`src/rtl/fixedpoint_pkg.sv`:
```
// Fixed-point datapath defaults shared by the divider and multiplier, plus the
// common three-state FSM encoding used by both iterative units.
package fixedpoint_pkg;
  localparam int FRAC_W_DEF = 8;
  localparam int INT_W_DEF  = 7;

  typedef enum logic [1:0] {
    ST_IDLE = 2'd0,
    ST_BUSY = 2'd1,
    ST_DONE = 2'd2
  } fsm_state_e;
endpackage

```
`src/rtl/sns_multiplier_if.sv`:
```
// Request/result bundle for the shift-and-add multiplier.
interface sns_multiplier_if #(
  parameter int FRAC_W = fixedpoint_pkg::FRAC_W_DEF,
  parameter int INT_W  = fixedpoint_pkg::INT_W_DEF
);
  logic                    start;
  logic [FRAC_W-1:0]       frac;
  logic [INT_W-1:0]        mcand;
  logic                    busy;
  logic                    done;
  logic [INT_W+FRAC_W-1:0] product;
  logic [INT_W-1:0]        product_int;

  modport master (output start, frac, mcand, input busy, done, product, product_int);
  modport slave  (input start, frac, mcand, output busy, done, product, product_int);
endinterface

```
`src/rtl/sns_mul_step.sv`:
```
// One shift-add iteration: doubles the running sum and adds the multiplicand
// when the current fraction bit (MSB first) is set.
module sns_mul_step #(
  parameter int FRAC_W = 8,
  parameter int INT_W  = 7
) (
  input  logic [INT_W+FRAC_W-1:0] acc_i,
  input  logic                    bit_i,
  input  logic [INT_W-1:0]        mcand_i,
  output logic [INT_W+FRAC_W-1:0] acc_o
);
  localparam int ACC_W = INT_W + FRAC_W;

  // The dropped MSB is always zero: the final sum is bounded by ACC_W bits.
  assign acc_o = {acc_i[ACC_W-2:0], 1'b0} + (bit_i ? ACC_W'(mcand_i) : '0);
endmodule

```
`src/rtl/sns_multiplier.sv`:
```
// Iterative unsigned integer x Q0.FRAC_W multiplier, one fraction bit per
// cycle; result holds on the outputs until the next accepted start.
module sns_multiplier
  import fixedpoint_pkg::*;
#(
  parameter int FRAC_W = FRAC_W_DEF,
  parameter int INT_W  = INT_W_DEF
) (
  input  logic             clk,
  input  logic             rst,
  sns_multiplier_if.slave  bus
);
  localparam int ACC_W = INT_W + FRAC_W;
  localparam int CNT_W = (FRAC_W > 1) ? $clog2(FRAC_W) : 1;
  localparam logic [CNT_W-1:0] CNT_LAST = CNT_W'(FRAC_W - 1);

  fsm_state_e        state_q, state_d;
  logic [CNT_W-1:0]  cnt_q, cnt_d;
  logic [ACC_W-1:0]  acc_q, acc_d;
  logic [FRAC_W-1:0] frac_q, frac_d;
  logic [INT_W-1:0]  mcand_q, mcand_d;
  logic [ACC_W-1:0]  step_acc;
  logic              accept;

  assign accept = bus.start && (state_q == ST_IDLE || state_q == ST_DONE);

  sns_mul_step #(.FRAC_W(FRAC_W), .INT_W(INT_W)) u_step (
    .acc_i   (acc_q),
    .bit_i   (frac_q[cnt_q]),
    .mcand_i (mcand_q),
    .acc_o   (step_acc)
  );

  always_ff @(posedge clk) begin
    if (rst) state_q <= ST_IDLE;
    else     state_q <= state_d;
  end

  always_ff @(posedge clk) begin
    if (rst) begin
      cnt_q   <= '0;
      acc_q   <= '0;
      frac_q  <= '0;
      mcand_q <= '0;
    end else begin
      cnt_q   <= cnt_d;
      acc_q   <= acc_d;
      frac_q  <= frac_d;
      mcand_q <= mcand_d;
    end
  end

  always_comb begin
    state_d = state_q;
    case (state_q)
      ST_IDLE: if (accept) state_d = ST_BUSY;
      ST_BUSY: if (cnt_q == '0) state_d = ST_DONE;
      ST_DONE: state_d = accept ? ST_BUSY : ST_IDLE;
      default: state_d = ST_IDLE;
    endcase
  end

  // Datapath: operands latch only on accept, so input churn during BUSY is inert.
  always_comb begin
    cnt_d   = cnt_q;
    acc_d   = acc_q;
    frac_d  = frac_q;
    mcand_d = mcand_q;
    if (accept) begin
      cnt_d   = CNT_LAST;
      acc_d   = '0;
      frac_d  = bus.frac;
      mcand_d = bus.mcand;
    end else if (state_q == ST_BUSY) begin
      acc_d = step_acc;
      cnt_d = cnt_q - 1'b1;
    end
  end

  always_comb begin
    bus.busy        = (state_q == ST_BUSY);
    bus.done        = (state_q == ST_DONE);
    bus.product     = acc_q;
    bus.product_int = acc_q[ACC_W-1:FRAC_W];
  end
endmodule

```
`src/flat_wrapper.sv`:
```
// flat-port wrapper written by rule: the top's interface ports become plain ports
module sns_multiplier_flat import fixedpoint_pkg::*;
#(
  parameter int FRAC_W = FRAC_W_DEF,
  parameter int INT_W  = INT_W_DEF
)
  (clk, rst, bus_start, bus_frac, bus_mcand, bus_busy, bus_done, bus_product, bus_product_int);
  sns_multiplier_if #(.FRAC_W(FRAC_W), .INT_W(INT_W)) bus_i ();
  input  logic clk;
  input  logic rst;
  input wire logic [$bits(bus_i.start)-1:0] bus_start;
  input wire logic [$bits(bus_i.frac)-1:0] bus_frac;
  input wire logic [$bits(bus_i.mcand)-1:0] bus_mcand;
  output wire logic [$bits(bus_i.busy)-1:0] bus_busy;
  output wire logic [$bits(bus_i.done)-1:0] bus_done;
  output wire logic [$bits(bus_i.product)-1:0] bus_product;
  output wire logic [$bits(bus_i.product_int)-1:0] bus_product_int;
  assign bus_i.start = bus_start;
  assign bus_i.frac = bus_frac;
  assign bus_i.mcand = bus_mcand;
  assign bus_busy = bus_i.busy;
  assign bus_done = bus_i.done;
  assign bus_product = bus_i.product;
  assign bus_product_int = bus_i.product_int;
  sns_multiplier #(.FRAC_W(FRAC_W), .INT_W(INT_W)) u_core (.clk(clk), .rst(rst), .bus(bus_i));
endmodule
```
`config.mk`:
```
export PLATFORM = asap7
export DESIGN_NAME = sns_multiplier_flat
export DESIGN_NICKNAME = d
export VERILOG_FILES = /design/src/rtl/fixedpoint_pkg.sv /design/src/rtl/sns_multiplier_if.sv /design/src/rtl/sns_mul_step.sv /design/src/rtl/sns_multiplier.sv /design/src/flat_wrapper.sv
export SDC_FILE = /design/constraint.sdc
export NUM_CORES = 1
export LEC_CHECK = 0
export ABC_AREA = 1
export BUFFER_PORTS_ARGS = -buffer_cell BUFx2_ASAP7_75t_R
export CORE_AREA = 1 1 8.5 8.7
export CORNER = TC
export DETAILED_ROUTE_END_ITERATION = 7
export DIE_AREA = 0 0 9.5 9.7
export PLACE_DENSITY = 0.79
export SLEW_MARGIN = 20
export SYNTH_ARGS = -nofsm -noshare
export SYNTH_HDL_FRONTEND = slang
export SYNTH_SLANG_ARGS = --single-unit
```
`constraint.sdc`:
```
# times in ps, capacitances in fF
create_clock -name clk -period 420 [get_ports clk]
set_clock_uncertainty 20 [all_clocks]
set_input_delay 63 -clock clk [delete_from_list [all_inputs] [get_ports clk]]
set_output_delay 63 -clock clk [all_outputs]
set_load 5 [all_outputs]
```
`asap7_excerpts/config.mk`:
```
# Some lines of asap7/config.mk
# The design's config.mk overrides what is set with ?=.
export DONT_USE_CELLS          = *x1p*_ASAP7* *xp*_ASAP7*
export DONT_USE_CELLS          += SDF* ICG*
export IO_PLACER_H             ?= M4
export IO_PLACER_V             ?= M5
export MIN_ROUTING_LAYER       ?= M2
export MIN_CLK_ROUTING_LAYER   ?= M4
export MAX_ROUTING_LAYER       ?= M7
```
`asap7_excerpts/tech.lef`:
```
# Some lines of asap7/lef/asap7_tech_1x_201209.lef
LAYER M1
  TYPE ROUTING ;
  DIRECTION VERTICAL ;
  PITCH 0.036 ;
  WIDTH 0.018 ;
END M1
LAYER M2
  TYPE ROUTING ;
  DIRECTION HORIZONTAL ;
  WIDTH 0.018 ;
  PITCH 0.045 0.036 ;
END M2
LAYER M3
  TYPE ROUTING ;
  DIRECTION VERTICAL ;
  PITCH 0.036 ;
  WIDTH 0.018 ;
END M3
LAYER M4
  TYPE ROUTING ;
  DIRECTION HORIZONTAL ;
  PITCH 0.048 ;
  WIDTH 0.024 ;
END M4
LAYER M5
  TYPE ROUTING ;
  DIRECTION VERTICAL ;
  PITCH 0.048 ;
  WIDTH 0.024 ;
END M5
LAYER M6
  TYPE ROUTING ;
  DIRECTION HORIZONTAL ;
  PITCH 0.064 ;
  WIDTH 0.032 ;
END M6
LAYER M7
  TYPE ROUTING ;
  DIRECTION VERTICAL ;
  PITCH 0.064 ;
  WIDTH 0.032 ;
  TYPE ROUTING ;
  DIRECTION VERTICAL ;
END M7
# Some lines of asap7/lef/asap7sc7p5t_28_R_1x_220121a.lef
SITE asap7sc7p5t
  CLASS CORE ;
  SIZE 0.054 BY 0.270 ;
END asap7sc7p5t
```
`asap7_excerpts/setRC.tcl`:
```
# Some lines of asap7/setRC.tcl
# kohm/um and fF/um, for estimates until the routed wires are extracted.
set_layer_rc -layer M2 -resistance 4.62311E-02 -capacitance 1.84542E-01
set_layer_rc -layer M3 -resistance 3.63251E-02 -capacitance 1.53955E-01
set_layer_rc -layer M4 -resistance 2.03083E-02 -capacitance 1.89434E-01
set_layer_rc -layer M5 -resistance 1.93005E-02 -capacitance 1.71593E-01
set_layer_rc -layer M6 -resistance 1.18619E-02 -capacitance 1.76146E-01
set_layer_rc -layer M7 -resistance 1.25311E-02 -capacitance 1.47030E-01
set_wire_rc -signal -resistance 3.23151E-02 -capacitance 1.73323E-01
set_wire_rc -clock -resistance 5.13971E-02 -capacitance 1.44549E-01
```
`asap7_excerpts/cells.lib`:
```
/* Excerpt of the cell library that the flow read, with its values unchanged. Cells: for some kinds
   of gate, the type with the most total area after synthesis of the first run. Some cells of the
   worst setup path after synthesis of the first run are included. Delay tables are given for some
   arcs of that path, cut to the rows and columns near its slews and loads. Further tables are
   examples, with their first few index points only. Units and nominal conditions, the same in each
   file, are given once. Everything else is left out. */
/* asap7/lib/NLDM/asap7sc7p5t_AO_RVT_TT_nldm_211120.lib.gz */
library (asap7sc7p5t_AO_RVT_TT_nldm_211120) {
  delay_model : table_lookup;
  capacitive_load_unit (1,ff);
  leakage_power_unit : "1pW";
  time_unit : "1ps";
  voltage_unit : "1V";
  nom_temperature : 25;
  nom_voltage : 0.7;
  operating_conditions (PVT_0P7V_25C) {
    process : 1;
    temperature : 25;
    voltage : 0.7;
  }
  lu_table_template (delay_template_7x7_x1) {
    variable_1 : input_net_transition;
    variable_2 : total_output_net_capacitance;
  }
  cell (AOI21x1_ASAP7_75t_R) {
    area : 0.11664;
    leakage_power () {
      value : 126.959;
    }
    pin (Y) {
      direction : output;
      function : "(!A1 * !B) + (!A2 * !B)";
      timing () {
        related_pin : "A2";
        timing_sense : negative_unate;
        timing_type : combinational;
        cell_rise (delay_template_7x7_x1) {
          index_1 ("10, 20");
          index_2 ("0.36, 0.72");
          values ( \
            "10.205, 11.6247", \
            "12.4691, 14.1163" \
          );
        }
      }
    }
    pin (A1) {
      direction : input;
      capacitance : 1.11252;
    }
    pin (A2) {
      direction : input;
      capacitance : 0.963289;
    }
    pin (B) {
      direction : input;
      capacitance : 1.13437;
    }
  }
}
/* asap7/lib/NLDM/asap7sc7p5t_INVBUF_RVT_TT_nldm_220122.lib.gz */
library (asap7sc7p5t_INVBUF_RVT_TT_nldm_211120) {
  lu_table_template (delay_template_7x7_x1) {
    variable_1 : input_net_transition;
    variable_2 : total_output_net_capacitance;
  }
  cell (BUFx12f_ASAP7_75t_R) {
    area : 0.26244;
    pin (Y) {
      direction : output;
      function : "A";
      timing () {
        related_pin : "A";
        timing_sense : positive_unate;
        timing_type : combinational;
        cell_rise (delay_template_7x7_x1) {
          index_1 ("20, 40");
          index_2 ("5.76, 11.52");
          values ( \
            "20.194, 22.7676", \
            "25.062, 27.7024" \
          );
        }
      }
    }
    pin (A) {
      direction : input;
      capacitance : 2.34288;
    }
  }
  cell (INVx1_ASAP7_75t_R) {
    area : 0.04374;
    leakage_power () {
      value : 51.1588;
    }
    pin (Y) {
      direction : output;
      function : "!A";
    }
    pin (A) {
      direction : input;
      capacitance : 0.619928;
    }
  }
}
/* asap7/lib/NLDM/asap7sc7p5t_OA_RVT_TT_nldm_211120.lib.gz */
library (asap7sc7p5t_OA_RVT_TT_nldm_211120) {
  cell (OA21x2_ASAP7_75t_R) {
    area : 0.10206;
    leakage_power () {
      value : 177.822;
    }
    pin (Y) {
      direction : output;
      function : "(A1 * B) + (A2 * B)";
    }
    pin (A1) {
      direction : input;
      capacitance : 0.554684;
    }
    pin (A2) {
      direction : input;
      capacitance : 0.584891;
    }
    pin (B) {
      direction : input;
      capacitance : 0.572654;
    }
  }
}
/* asap7/lib/NLDM/asap7sc7p5t_SEQ_RVT_TT_nldm_220123.lib */
library (asap7sc7p5t_SEQ_RVT_TT_nldm_220123) {
  lu_table_template (delay_template_7x7) {
    variable_1 : input_net_transition;
    variable_2 : total_output_net_capacitance;
  }
  power_lut_template (passive_power_template_7x1) {
    variable_1 : input_transition_time;
  }
  cell (DFFHQNx1_ASAP7_75t_R) {
    area : 0.2916;
    leakage_power () {
      value : 229.737;
    }
    pin (QN) {
      direction : output;
      function : "IQN";
      timing () {
        related_pin : "CLK";
        timing_sense : non_unate;
        timing_type : rising_edge;
        cell_rise (delay_template_7x7) {
          index_1 ("5, 10");
          index_2 ("1.44, 2.88");
          values ( \
            "51.7585, 59.6949", \
            "53.4897, 61.4278" \
          );
        }
      }
    }
    pin (CLK) {
      direction : input;
      capacitance : 0.474736;
      internal_power () {
        when : "(!D * !QN)";
        fall_power (passive_power_template_7x1) {
          index_1 ("5, 10, 20");
          values ( \
            "0.573837, 0.570405, 0.564506" \
          );
        }
      }
    }
    pin (D) {
      direction : input;
      capacitance : 0.558822;
    }
    ff (IQN,IQNN) {
      clocked_on : "CLK";
      next_state : "!D";
    }
  }
}
/* asap7/lib/NLDM/asap7sc7p5t_SIMPLE_RVT_TT_nldm_211120.lib.gz */
library (asap7sc7p5t_SIMPLE_RVT_TT_nldm_211120) {
  lu_table_template (delay_template_7x7_x1) {
    variable_1 : input_net_transition;
    variable_2 : total_output_net_capacitance;
  }
  cell (NAND2x1_ASAP7_75t_R) {
    area : 0.08748;
    pin (Y) {
      direction : output;
      function : "(!A) + (!B)";
      timing () {
        related_pin : "A";
        timing_sense : negative_unate;
        timing_type : combinational;
        cell_fall (delay_template_7x7_x1) {
          index_1 ("10, 20");
          index_2 ("0.72, 1.44");
          values ( \
            "8.81233, 10.9406", \
            "10.6367, 13.1409" \
          );
        }
      }
    }
    pin (A) {
      direction : input;
      capacitance : 0.990183;
    }
    pin (B) {
      direction : input;
      capacitance : 0.990331;
    }
  }
  cell (NOR2x1_ASAP7_75t_R) {
    area : 0.08748;
    pin (Y) {
      direction : output;
      function : "(!A * !B)";
      timing () {
        related_pin : "A";
        timing_sense : negative_unate;
        timing_type : combinational;
        cell_fall (delay_template_7x7_x1) {
          index_1 ("20, 40, 80, 160");
          index_2 ("1.44, 2.88, 5.76");
          values ( \
            "16.4268, 21.2972, 30.6636", \
            "21.9899, 28.065, 37.7846", \
            "29.4085, 37.7984, 50.833", \
            "39.8485, 51.2644, 69.1063" \
          );
        }
      }
    }
    pin (A) {
      direction : input;
      capacitance : 1.00136;
    }
    pin (B) {
      direction : input;
      capacitance : 1.01718;
    }
  }
  cell (XOR2x2_ASAP7_75t_R) {
    area : 0.16038;
    leakage_power () {
      value : 239.295;
    }
    pin (Y) {
      direction : output;
      function : "(A * !B) + (!A * B)";
    }
    pin (A) {
      direction : input;
      capacitance : 0.920837;
    }
    pin (B) {
      direction : input;
      capacitance : 0.972031;
    }
  }
}
```
Cells and area after synthesis of the first run, for the excerpt's cell types.
Cells by type: DFFHQNx1 (number 35, total area 10.206 µm²); AOI21x1 (number 20, total area 2.333 µm²); INVx1 (number 49, total area 2.143 µm²); XOR2x2 (number 12, total area 1.925 µm²); OA21x2 (number 18, total area 1.837 µm²); NOR2x1 (number 19, total area 1.662 µm²); NAND2x1 (number 10, total area 0.875 µm²); BUFx12f (number 1, total area 0.262 µm²); other types (19) (number 84, total area 9.098 µm²); all cells (number 248, total area 30.341 µm²).

Cell delays on the worst setup path before layout of the first run. No wires, ideal clock.

Kind: reg-to-reg. Launch clock arrival: 0.0 ps.

Arcs: DFFHQNx1 (timing arc CLK to QN, transitions rise to rise, input slew 0.0 ps, fanout 1, load 2.34 fF, cell delay 55.0 ps); BUFx12f (timing arc A to Y, transitions rise to rise, input slew 32.6 ps, fanout 7, load 9.68 fF, cell delay 25.0 ps); INVx8 (timing arc A to Y, transitions rise to fall, input slew 13.2 ps, fanout 6, load 5.15 fF, cell delay 8.1 ps); NAND2x1 (timing arc B to Y, transitions fall to rise, input slew 8.1 ps, fanout 1, load 0.99 fF, cell delay 10.6 ps); NAND2x1 (timing arc A to Y, transitions rise to fall, input slew 19.4 ps, fanout 1, load 1.11 fF, cell delay 11.9 ps); AOI21x1 (timing arc A1 to Y, transitions fall to rise, input slew 12.9 ps, fanout 6, load 6.53 fF, cell delay 34.7 ps); NOR2x1 (timing arc A to Y, transitions rise to fall, input slew 64.1 ps, fanout 2, load 2.03 fF, cell delay 29.5 ps); NOR2x1 (timing arc B to Y, transitions fall to rise, input slew 30.9 ps, fanout 2, load 1.73 fF, cell delay 19.7 ps); INVx1 (timing arc A to Y, transitions rise to fall, input slew 24.8 ps, fanout 1, load 1.49 fF, cell delay 14.6 ps); FAx1 (timing arc CI to CON, transitions fall to rise, input slew 16.0 ps, fanout 1, load 0.62 fF, cell delay 21.1 ps); INVx1 (timing arc A to Y, transitions rise to fall, input slew 35.3 ps, fanout 2, load 2.06 fF, cell delay 19.5 ps); OAI21x1 (timing arc A1 to Y, transitions fall to rise, input slew 21.9 ps, fanout 2, load 2.28 fF, cell delay 21.9 ps); NAND2x1 (timing arc B to Y, transitions rise to fall, input slew 29.2 ps, fanout 2, load 2.02 fF, cell delay 17.0 ps); OAI21x1 (timing arc A1 to Y, transitions fall to rise, input slew 20.4 ps, fanout 3, load 3.12 fF, cell delay 24.8 ps); XOR2x2 (timing arc A to Y, transitions rise to fall, input slew 35.5 ps, fanout 1, load 0.96 fF, cell delay 32.6 ps); AOI21x1 (timing arc A2 to Y, transitions fall to rise, input slew 10.5 ps, fanout 1, load 0.56 fF, cell delay 11.1 ps).

Arrival time: 357.2 ps. Data required time: 378.8 ps. Slack: 21.5 ps.

==> results of run 1 <==
## routing by layer
layer	global-route usage	wire length, µm	share of wire
M7	0	0	0
M6	0	0	0
M5	0.01977	17	0.032
M4	0.02928	47	0.089
M3	0.1395	242	0.46
M2	0.1799	222	0.42
## Yosys cell counts (all sizes together)
| cell type | instances |
|---|---|
| AND4 | 1 |
| FA | 1 |
| NAND2 | 11 |
| BUF | 16 |
| XOR2 | 13 |
| DFFHQN | 35 |
| NOR2 | 21 |
| AOI21 | 20 |
| XNOR2 | 1 |
| INV | 51 |
| AND3 | 6 |
| OR2 | 1 |
| NAND3 | 4 |
| AO21 | 13 |
| AO22 | 15 |
| OAI21 | 14 |
| OR3 | 3 |
| OA21 | 18 |
| AND2 | 4 |
## cell type report
| type | count | area (µm²) |
|---|---|---|
| flip-flops and latches | 35 | 10.21 |
| repair buffers | 50 | 3.776 |
| inverters | 51 | 2.347 |
| clock buffers | 8 | 1.079 |
| fillers | 309 | 20.98 |
| well taps | 56 | 1.633 |
| multi-input cells | 146 | 16.32 |
## power by group
part           total [µW]  leakage [µW]  switching (µW)  internal, µW
Combinational        71.7        0.0219            41.6          30.0
Clock                82.5       0.00143            34.6          47.9
Sequential            118       0.00783            8.05           110
## critical path: cells and delay by family, from the launching register on
kind / cells / cell delay (ps)
AND/OR/NAND/NOR: 3 / 46
AO/OA/AOI/OAI: 5 / 106
flip-flops: 1 / 58
XOR/XNOR: 2 / 74
buffers and inverters: 4 / 79
## repair_timing
action | in CTS | in global routing
resized for setup | 0 | 1
hold buffers | 0 | 2
setup endpoints to repair | 0 | 1
endpoints found under the hold margin | 0 | 2
setup buffers | 0 | 2
## logic make-up after synthesis
logic type	synth area share
flops	0.3364
fa+ha+maj	0.006728
simple gates	0.1629
xor+xnor	0.07448
buf+inv	0.1259
compound gates	0.2936
## path summary, 6_finish.rpt
| check | from | to | slack [ps] | cells after the start |
|---|---|---|---|---|
| min reg2reg | u_core.cnt_q[2] | u_core.state_q[1] | 43 | 1 |
| max reg2reg | u_core.cnt_q[0] | u_core.bus.product[8] | 17 | 14 |
| max | u_core.cnt_q[0] | u_core.bus.product[8] | 17 | 14 |
| min | bus_frac[2] | u_core.frac_q[2] | 3 | 2 |
## placed cells by master, fill, tap and decap left out
cell type	Yosys	layout
NOR2x2	2	2
OR2x2	1	1
BUFx10	0	1
BUFx4f	0	1
AND4x1	1	1
XOR2x2	12	12
INVx1	49	49
NAND2x2	1	1
NAND2x1	10	10
NOR2x1	19	19
FAx1	1	1
XOR2x1	1	1
AO21x1	13	13
BUFx2	13	49
XNOR2x2	1	1
AO22x1	15	15
INVx2	1	1
BUFx24	0	1
BUFx3	1	6
AND2x2	4	4
DFFHQNx1	35	35
INVx8	1	1
AOI21x1	20	20
NAND3x1	4	4
AND3x1	6	6
OA21x2	18	18
OR3x1	3	3
OAI21x1	14	14
## state kept, by name, indices dropped and copies added (netlist names)
name	count
u_core.bus.product	15
u_core.mcand_q	7
u_core.cnt_q	3
u_core.state_q	2
u_core.frac_q	8
## through the flow
stage,cell area [µm²],cells,power (µW)
CTS,35.01,342,271.8
finish,35.36,346,272.4
detailed placement,33.93,334,193.2
global placement,33.93,334,192.7
global route,35.36,346,279.2
floorplan,30.34,248,183.3
==> impl_metrics.py, run 1 <==
metrics = {
    "placement": {
        "dp_hpwl_um": 406.7,
        "place_ws_ps": 19.08,
        "portBuffers": 41,
        "gp_congestion": 0.4939,
    },
    "clock_network": {
        "cts_max_path_buffers": 2,
        "cts_tree": "done",
        "numClockSinks": 35,
        "clkSlewWorstSetupHoldPaths_ps": 36,
        "cts-buffers-inserted": 5,
        "clk_latency_ps": 53,
        "cts_root_buf": "BUFx2",
        "htree_levels": 2,
    },
    "routing": {
        "first_pass_iters": 2,
        "routed_wl_um": 529,
        "dr_total_vias": 2091,
        "drtAntennaViolNets": 0,
        "wl_per_cell_um": 1.529,
        "drc": 0,
        "drtIter0Drc": 36,
        "vias_per_cell": 6.043,
    },
    "sta": {
        "max-slew-margin-rel": 0.5368,
        "rsz0062_at_grt": "false",
        "hold_viol": 0,
        "max_clock_freq_mhz": 2484,
        "totalNegativeSetupSlack_ps": 0,
        "worst_pin_slew_ps": 148.2,
        "fin_crit_sh": 0.9586,
        "worst_slack_ps": 17.38,
        "finalSetupViolations": 0,
        "whs_ps": 3.246,
        "min_period_ps": 402.6,
        "maxSlewViolCount": 0,
    },
    "min_path": {
        "worstHoldPathType": "input port to register",
    },
    "die": {
        "initial_core_util": 0.5386,
        "core_um2": 56.34,
        "die_w_um": 9.500,
        "io_pins": 42,
        "dieArea_um2": 92.15,
        "die_h_um": 9.700,
        "fp-row-count": 28,
    },
    "cells_and_area": {
        "syn_to_final_growth_pct": 16.53,
        "antenna_cells": 0,
        "nNetsFinal": 308,
        "fin_util": 0.6276,
        "drive_gt1_frac": 0.3414,
    },
    "setup_path": {
        "crit_chain": "BUFx4f -> INVx8 -> NOR2x1 -> OAI21x1 -> AOI21x1 -> BUFx3 -> OAI21x1 -> XOR2x2 -> NOR2x2 -> NAND2x2 -> INVx2 -> AOI21x1 -> XOR2x1 -> OA21x2",
        "cp-end-kind": "register",
        "max_stage_delay_ps": 58,
        "slowest_stage": "DFFHQNx1",
        "start_kind": "register",
        "worstPathRequired_ps": 439,
        "worstPathMaxFanout": 7,
        "path_class": "register to register",
        "arrival_ps": 422,
    },
    "grt": {
        "grt_max_degree": 20,
        "grtUsageTotal": 0.07526,
        "grt_pass1_wl_um": 901,
        "grt_pass1_vias": 2024,
        "grt_overflow_total": 0,
    },
    "synth": {
        "syn_area_um2": 30.34,
        "yosysSeqAreaShare": 0.3364,
        "syn_area_per_cell_um2": 0.1223,
        "synth.largest_area_cell": "DFFHQNx1",
        "syn-num-nets": 267,
        "ys_types": 27,
        "synth-seq-cells": 35,
        "ys_warn_count": 1,
        "yosys.area.top_type_share": 0.3364,
        "yosys-top-cells-area": "DFFHQNx1 (34%), AOI21x1 (7.7%), INVx1 (7.1%), AO22x1 (6.5%), XOR2x2 (6.3%)",
        "synth_cells": 248,
    },
    "run": {
        "drv_cap": 0,
    },
    "power_and_ir_drop": {
        "vdd_drop_max_mv": 2.608,
        "p_leak_uw": 0.03118,
        "power_density_mw_per_mm2": 7704,
    },
    "run_status": {
        "status": "complete, no violations",
    },
}
Power figures use the tool's default switching activity.
==> run 2, diff against run 1 <==
--- a/config.mk
+++ b/config.mk
@@ -7,11 +7,12 @@
 export LEC_CHECK = 0
 export ABC_AREA = 1
 export BUFFER_PORTS_ARGS = -buffer_cell BUFx2_ASAP7_75t_R
-export CORE_AREA = 1 1 8.5 8.7
+export CORE_AREA = 1 1 8.4 8.6
 export CORNER = TC
+export CTS_BUF_LIST = BUFx2_ASAP7_75t_R
 export DETAILED_ROUTE_END_ITERATION = 7
-export DIE_AREA = 0 0 9.5 9.7
-export PLACE_DENSITY = 0.79
+export DIE_AREA = 0 0 9.4 9.6
+export PLACE_DENSITY = 0.81
 export SLEW_MARGIN = 20
 export SYNTH_ARGS = -nofsm -noshare
 export SYNTH_HDL_FRONTEND = slang
==> run 2 against run 1 <==
Count of clock-buffer cells in the layout is 3 lower; sequential cell count stayed put; sequential share of layout area is 0.17 points lower; non-clock buffer count is 10 higher; utilization is 3.8 points higher; clock power is 33% lower; design area is 0.74% higher; die area is 2.1% lower; first-iteration DRC count is 50% lower; critical path type unchanged.
==> impl_metrics.py, run 2 (same netlist as run 1, synthesis figures left out) <==
metrics = {
    "run_status": {
        "status": "complete, no violations",
    },
    "clock_network": {
        "clk_latency_ps": 55,
        "htree_levels": 2,
        "cts_root_buf": "BUFx2",
        "cts_tree": "done",
        "cts_max_path_buffers": 2,
        "numClockSinks": 35,
        "cts-buffers-inserted": 5,
        "clkSlewWorstSetupHoldPaths_ps": 36,
    },
    "power_and_ir_drop": {
        "combPwrFrac": 0.297,
        "seq_power_share": 0.479,
        "vdd_drop_max_mv": 2.087,
        "p_leak_uw": 0.03118,
        "power_density_mw_per_mm2": 6921,
        "switching_share": 0.3597,
        "p_int_uw": 157.8,
        "p_sw_uw": 88.68,
        "power_frac_clock": 0.223,
    },
    "cells_and_area": {
        "nNetsFinal": 318,
        "fin_util": 0.6653,
        "antenna_cells": 0,
        "final_cells": 354,
        "final_cell_mix": "BUFx2 (58), INVx1 (49), DFFHQNx1 (34), AOI21x1 (20), NOR2x1 (19)",
        "syn_to_final_growth_pct": 17.40,
        "drive_gt1_frac": 0.3667,
        "largest_reg_flops": 15,
        "final_common_cell": "BUFx2",
    },
    "grt": {
        "grtUsageTotal": 0.07659,
        "grt_overflow_total": 0,
        "grt_pass1_vias": 2099,
        "grt_pass1_wl_um": 880,
        "grt_max_degree": 20,
    },
    "placement": {
        "portBuffers": 41,
        "dpl.cell_count": 332,
        "gp_congestion": 0.5102,
        "dp_hpwl_um": 406.3,
    },
    "sta": {
        "whs_ps": 3.073,
        "totalNegativeSetupSlack_ps": 0,
        "fin_crit_sh": 0.9596,
        "worst_pin_slew_ps": 155.9,
        "max-slew-margin-rel": 0.5127,
        "rsz0062_at_grt": "false",
        "hold_viol": 0,
        "maxSlewViolCount": 0,
        "min_period_ps": 403.0,
        "finalSetupViolations": 0,
        "max_clock_freq_mhz": 2481,
    },
    "routing": {
        "drc": 0,
        "drtIter0Drc": 18,
        "vias_per_cell": 6.037,
        "dr_total_vias": 2137,
        "routed_wl_um": 531,
        "drtAntennaViolNets": 0,
        "first_pass_iters": 4,
        "wl_per_cell_um": 1.500,
    },
    "setup_path": {
        "start_kind": "register",
        "worstPathRequired_ps": 440,
        "startpoint": "u_core.cnt_q[0]",
        "arrival_ps": 423,
        "rr_startpoint": "u_core.cnt_q[0]",
        "worstPathMaxFanout": 7,
        "path_class": "register to register",
        "cp-end-kind": "register",
    },
    "die": {
        "fp-row-count": 27,
        "io_pins": 42,
        "initial_core_util": 0.5667,
        "dieArea_um2": 90.24,
        "die_w_um": 9.400,
        "core_um2": 53.54,
        "die_h_um": 9.600,
    },
    "min_path": {
        "min_from": "bus_frac[2]",
        "worstHoldPathType": "input port to register",
    },
    "run": {
        "drv_cap": 0,
    },
}
==> run 2: through the flow <==
stage	total power (µW)	setup slack, ps	area [µm²]
final	246.5	16.96	35.62
after global routing	253.6	3.003	35.62
after CTS	246.6	8.022	35.18
after detailed placement	193.1	13.66	33.87
after global placement	192.6	23.12	33.87
after floorplan	183.3	21.53	30.34
==> run 2: area by class of cell <==
cell class	count	area (µm²)
fill	310	17.92
multi-input combinational	146	16.32
sequential	35	10.22
timing repair buffer	60	4.505
inverter	51	2.347
tap	54	1.575
clock buffer	5	0.3645
clock inverter	3	0.2916
==> run 2: worst paths after layout <==
check	end	slack (ps)	depth (start not counted)
min reg2reg	u_core.state_q[1]	44	1
max reg2reg	u_core.bus.product[13]	17	15
min	u_core.frac_q[2]	3	2
max	u_core.bus.product[13]	17	15
==> run 2: per-layer routing <==
layer,routed length [µm],vias up,GRT usage
M7,0,-,0
M4,36,29,0.02737
M2,217,1136,0.1628
M3,253,88,0.1567
M1,-,884,-
M5,24,0,0.02483
M6,0,0,0
==> run 2: what timing repair did <==
| action | in CTS | in global routing |
|---|---|---|
| setup endpoints to repair | 0 | 1 |
| gates resized for setup | 0 | 2 |
| hold buffers | 9 | 3 |
| setup buffers | 0 | 2 |
| endpoints found under the hold margin | 9 | 3 |
==> run 2: worst max-delay path: stages, from the launching register on <==
cell	delay [ps]
DFFHQNx1	59
BUFx4f	29
INVx8	11
NAND2x1	13
NAND2x1	13
AOI21x1	24
OAI21x1	19
NOR2x1	22
INVx1	18
FAx1	25
INVx1	19
OAI21x1	23
NAND2x1	18
OAI21x1	26
XOR2x2	34
AOI21x1	12
==> run 2: power by group through the flow <==
| stage | sequential, µW | clock, µW | combinational (µW) |
|---|---|---|---|
| 2_1_floorplan | 120 | 0 | 63.1 |
| 3_3_place_gp | 123 | 0 | 70.0 |
| 3_5_place_dp | 123 | 0 | 70.6 |
| 4_1_cts | 118 | 56.2 | 72.4 |
| 5_1_grt | 119 | 58.4 | 76.4 |
| 6_report | 118 | 55.0 | 73.3 |
==> run 3, diff against run 2 <==
--- a/config.mk
+++ b/config.mk
@@ -12,7 +12,7 @@
 export CTS_BUF_LIST = BUFx2_ASAP7_75t_R
 export DETAILED_ROUTE_END_ITERATION = 7
 export DIE_AREA = 0 0 9.4 9.6
-export PLACE_DENSITY = 0.81
+export PLACE_DENSITY = 0.89
 export SLEW_MARGIN = 20
 export SYNTH_ARGS = -nofsm -noshare
 export SYNTH_HDL_FRONTEND = slang
==> run 3 against run 2 <==
Fmax rose by 0.74%; sequential share of layout area increased by 0.77 points; sequential cell count is the same; combinational power down 3.0%; global-route usage barely moved; register-to-register slack better by 3 ps; worst setup slack better by 3.0 ps; utilization down 1.8 points; design area fell by 2.7%; die area unchanged; sequential power is essentially flat; wire length fell by 2.8%; critical path type unchanged; largest power group unchanged; highest routed layer unchanged.
==> impl_metrics.py, run 3 (same netlist as run 1, synthesis figures left out) <==
metrics = {
    "run_status": {
        "status": "complete, no violations",
    },
    "sta": {
        "max_clock_freq_mhz": 2500,
        "min_period_ps": 400.1,
        "fin_crit_sh": 0.9525,
        "maxSlewViolCount": 0,
        "finalSetupViolations": 0,
        "hold_viol": 0,
        "worst_pin_slew_ps": 148.9,
        "totalNegativeSetupSlack_ps": 0,
        "rsz0062_at_grt": "false",
        "max-slew-margin-rel": 0.5347,
        "worst_slack_ps": 19.93,
    },
    "setup_path": {
        "arrival_ps": 419,
        "path_class": "register to register",
        "startpoint": "u_core.cnt_q[0]",
        "rr_startpoint": "u_core.cnt_q[0]",
        "cp-end-kind": "register",
        "start_kind": "register",
        "worstPathRequired_ps": 439,
        "worstPathMaxFanout": 7,
    },
    "routing": {
        "first_pass_iters": 2,
        "routed_wl_um": 516,
        "drtAntennaViolNets": 0,
        "wl_per_cell_um": 1.509,
        "m3_length_um": 244,
        "vias_per_cell": 6.170,
        "drc": 0,
        "wl_m2_um": 203,
        "drtIter0Drc": 23,
        "dr_total_vias": 2110,
        "dr_wl_m4_um": 42,
    },
    "cells_and_area": {
        "antenna_cells": 0,
        "fillers": 281,
        "drive_gt1_frac": 0.3368,
        "syn_to_final_growth_pct": 14.18,
        "final_cell_mix": "INVx1 (49), BUFx2 (49), DFFHQNx1 (35), AOI21x1 (20), NOR2x1 (19)",
        "nNetsFinal": 307,
        "largest_reg_flops": 15,
    },
    "placement": {
        "gp_congestion": 0.4978,
        "portBuffers": 41,
        "place_ws_ps": 17.75,
        "dp_hpwl_um": 407.5,
    },
    "die": {
        "io_pins": 42,
        "die_h_um": 9.600,
        "initial_core_util": 0.5667,
        "fp-row-count": 27,
        "core_um2": 53.54,
        "die_w_um": 9.400,
        "dieArea_um2": 90.24,
    },
    "run": {
        "drv_cap": 0,
    },
    "grt": {
        "grt_overflow_total": 0,
        "grtUsageTotal": 0.07661,
        "grt_pass1_vias": 2038,
        "grt_max_degree": 20,
        "grt_pass1_wl_um": 872,
    },
    "clock_network": {
        "cts_max_path_buffers": 2,
        "clk_latency_ps": 54,
        "numClockSinks": 35,
        "cts-buffers-inserted": 5,
        "cts_tree": "done",
        "htree_levels": 2,
        "cts_root_buf": "BUFx2",
        "clkSlewWorstSetupHoldPaths_ps": 37,
    },
    "power_and_ir_drop": {
        "vdd_drop_max_mv": 2.049,
        "power_density_mw_per_mm2": 6885,
        "p_leak_uw": 0.02997,
    },
    "min_path": {
        "worstHoldPathType": "input port to register",
        "min_from": "bus_frac[3]",
    },
}
==> run 3: stage by stage <==
stage	cells	hold slack [ps]	instance area, µm²	utilization	power [µW]
after floorplan	248	40.60	30.34	-	183.3
after global placement	332	43.35	33.87	0.6326	192.3
after detailed placement	332	43.40	33.87	0.6326	193.1
after CTS	339	2.847	34.39	0.6424	238.0
after global routing	342	0.3202	34.64	0.6471	245.0
final	342	2.837	34.64	0.6471	238.5
==> run 3: path summary, 6_finish.rpt <==
kind                                               end  slack [ps]  cells past startpoint
worst max register to register  u_core.bus.product[13]          20                     15
worst min register to register       u_core.state_q[1]          42                      1
worst min-delay path                  u_core.frac_q[3]           3                      2
worst max-delay path            u_core.bus.product[13]          20                     15
==> run 3: routing by layer <==
metal	share of wire	track usage
M7	0	0
M6	0	0
M5	0.048	0.02970
M4	0.081	0.02555
M3	0.47	0.1466
M2	0.39	0.1722
==> run 3: timing repair <==
action	CTS	global route
endpoints found under the setup margin	0	1
gates resized for setup	0	1
setup buffers	0	0
endpoints found under the hold margin	0	3
hold buffers	0	3
==> run 3: where the power goes <==
group	leakage [µW]	internal [µW]	total, µW	switching (µW)
Clock	0.000520	14.4	49.1	34.8
Sequential	0.00783	110	118	8.07
Combinational	0.0216	29.7	71.1	41.4
==> run 3: final cells by class <==
cell class / count / area [µm²] / share of cell area
inverters: 51 / 2.347 / 0.06776
repair buffers: 49 / 3.674 / 0.1061
clock inverters: 2 / 0.1604 / 0.004630
well taps: 54 / 1.575 / 0.04545
flip-flops and latches: 35 / 10.21 / 0.2946
multi-input cells: 146 / 16.32 / 0.4710
clock buffers: 5 / 0.3645 / 0.01052
==> run 3: worst max-delay path, cell delays in order, from the launching register on <==
cell and delay [ps]:
DFFHQNx1 58, BUFx4f 29, INVx8 11, NOR2x1 12
OAI21x1 12, AOI21x1 27, OAI21x1 19, NOR2x1 22
INVx1 18, FAx1 25, INVx1 20, OAI21x1 23
NAND2x1 17, OAI21x1 25, XOR2x2 33, AOI21x1 12
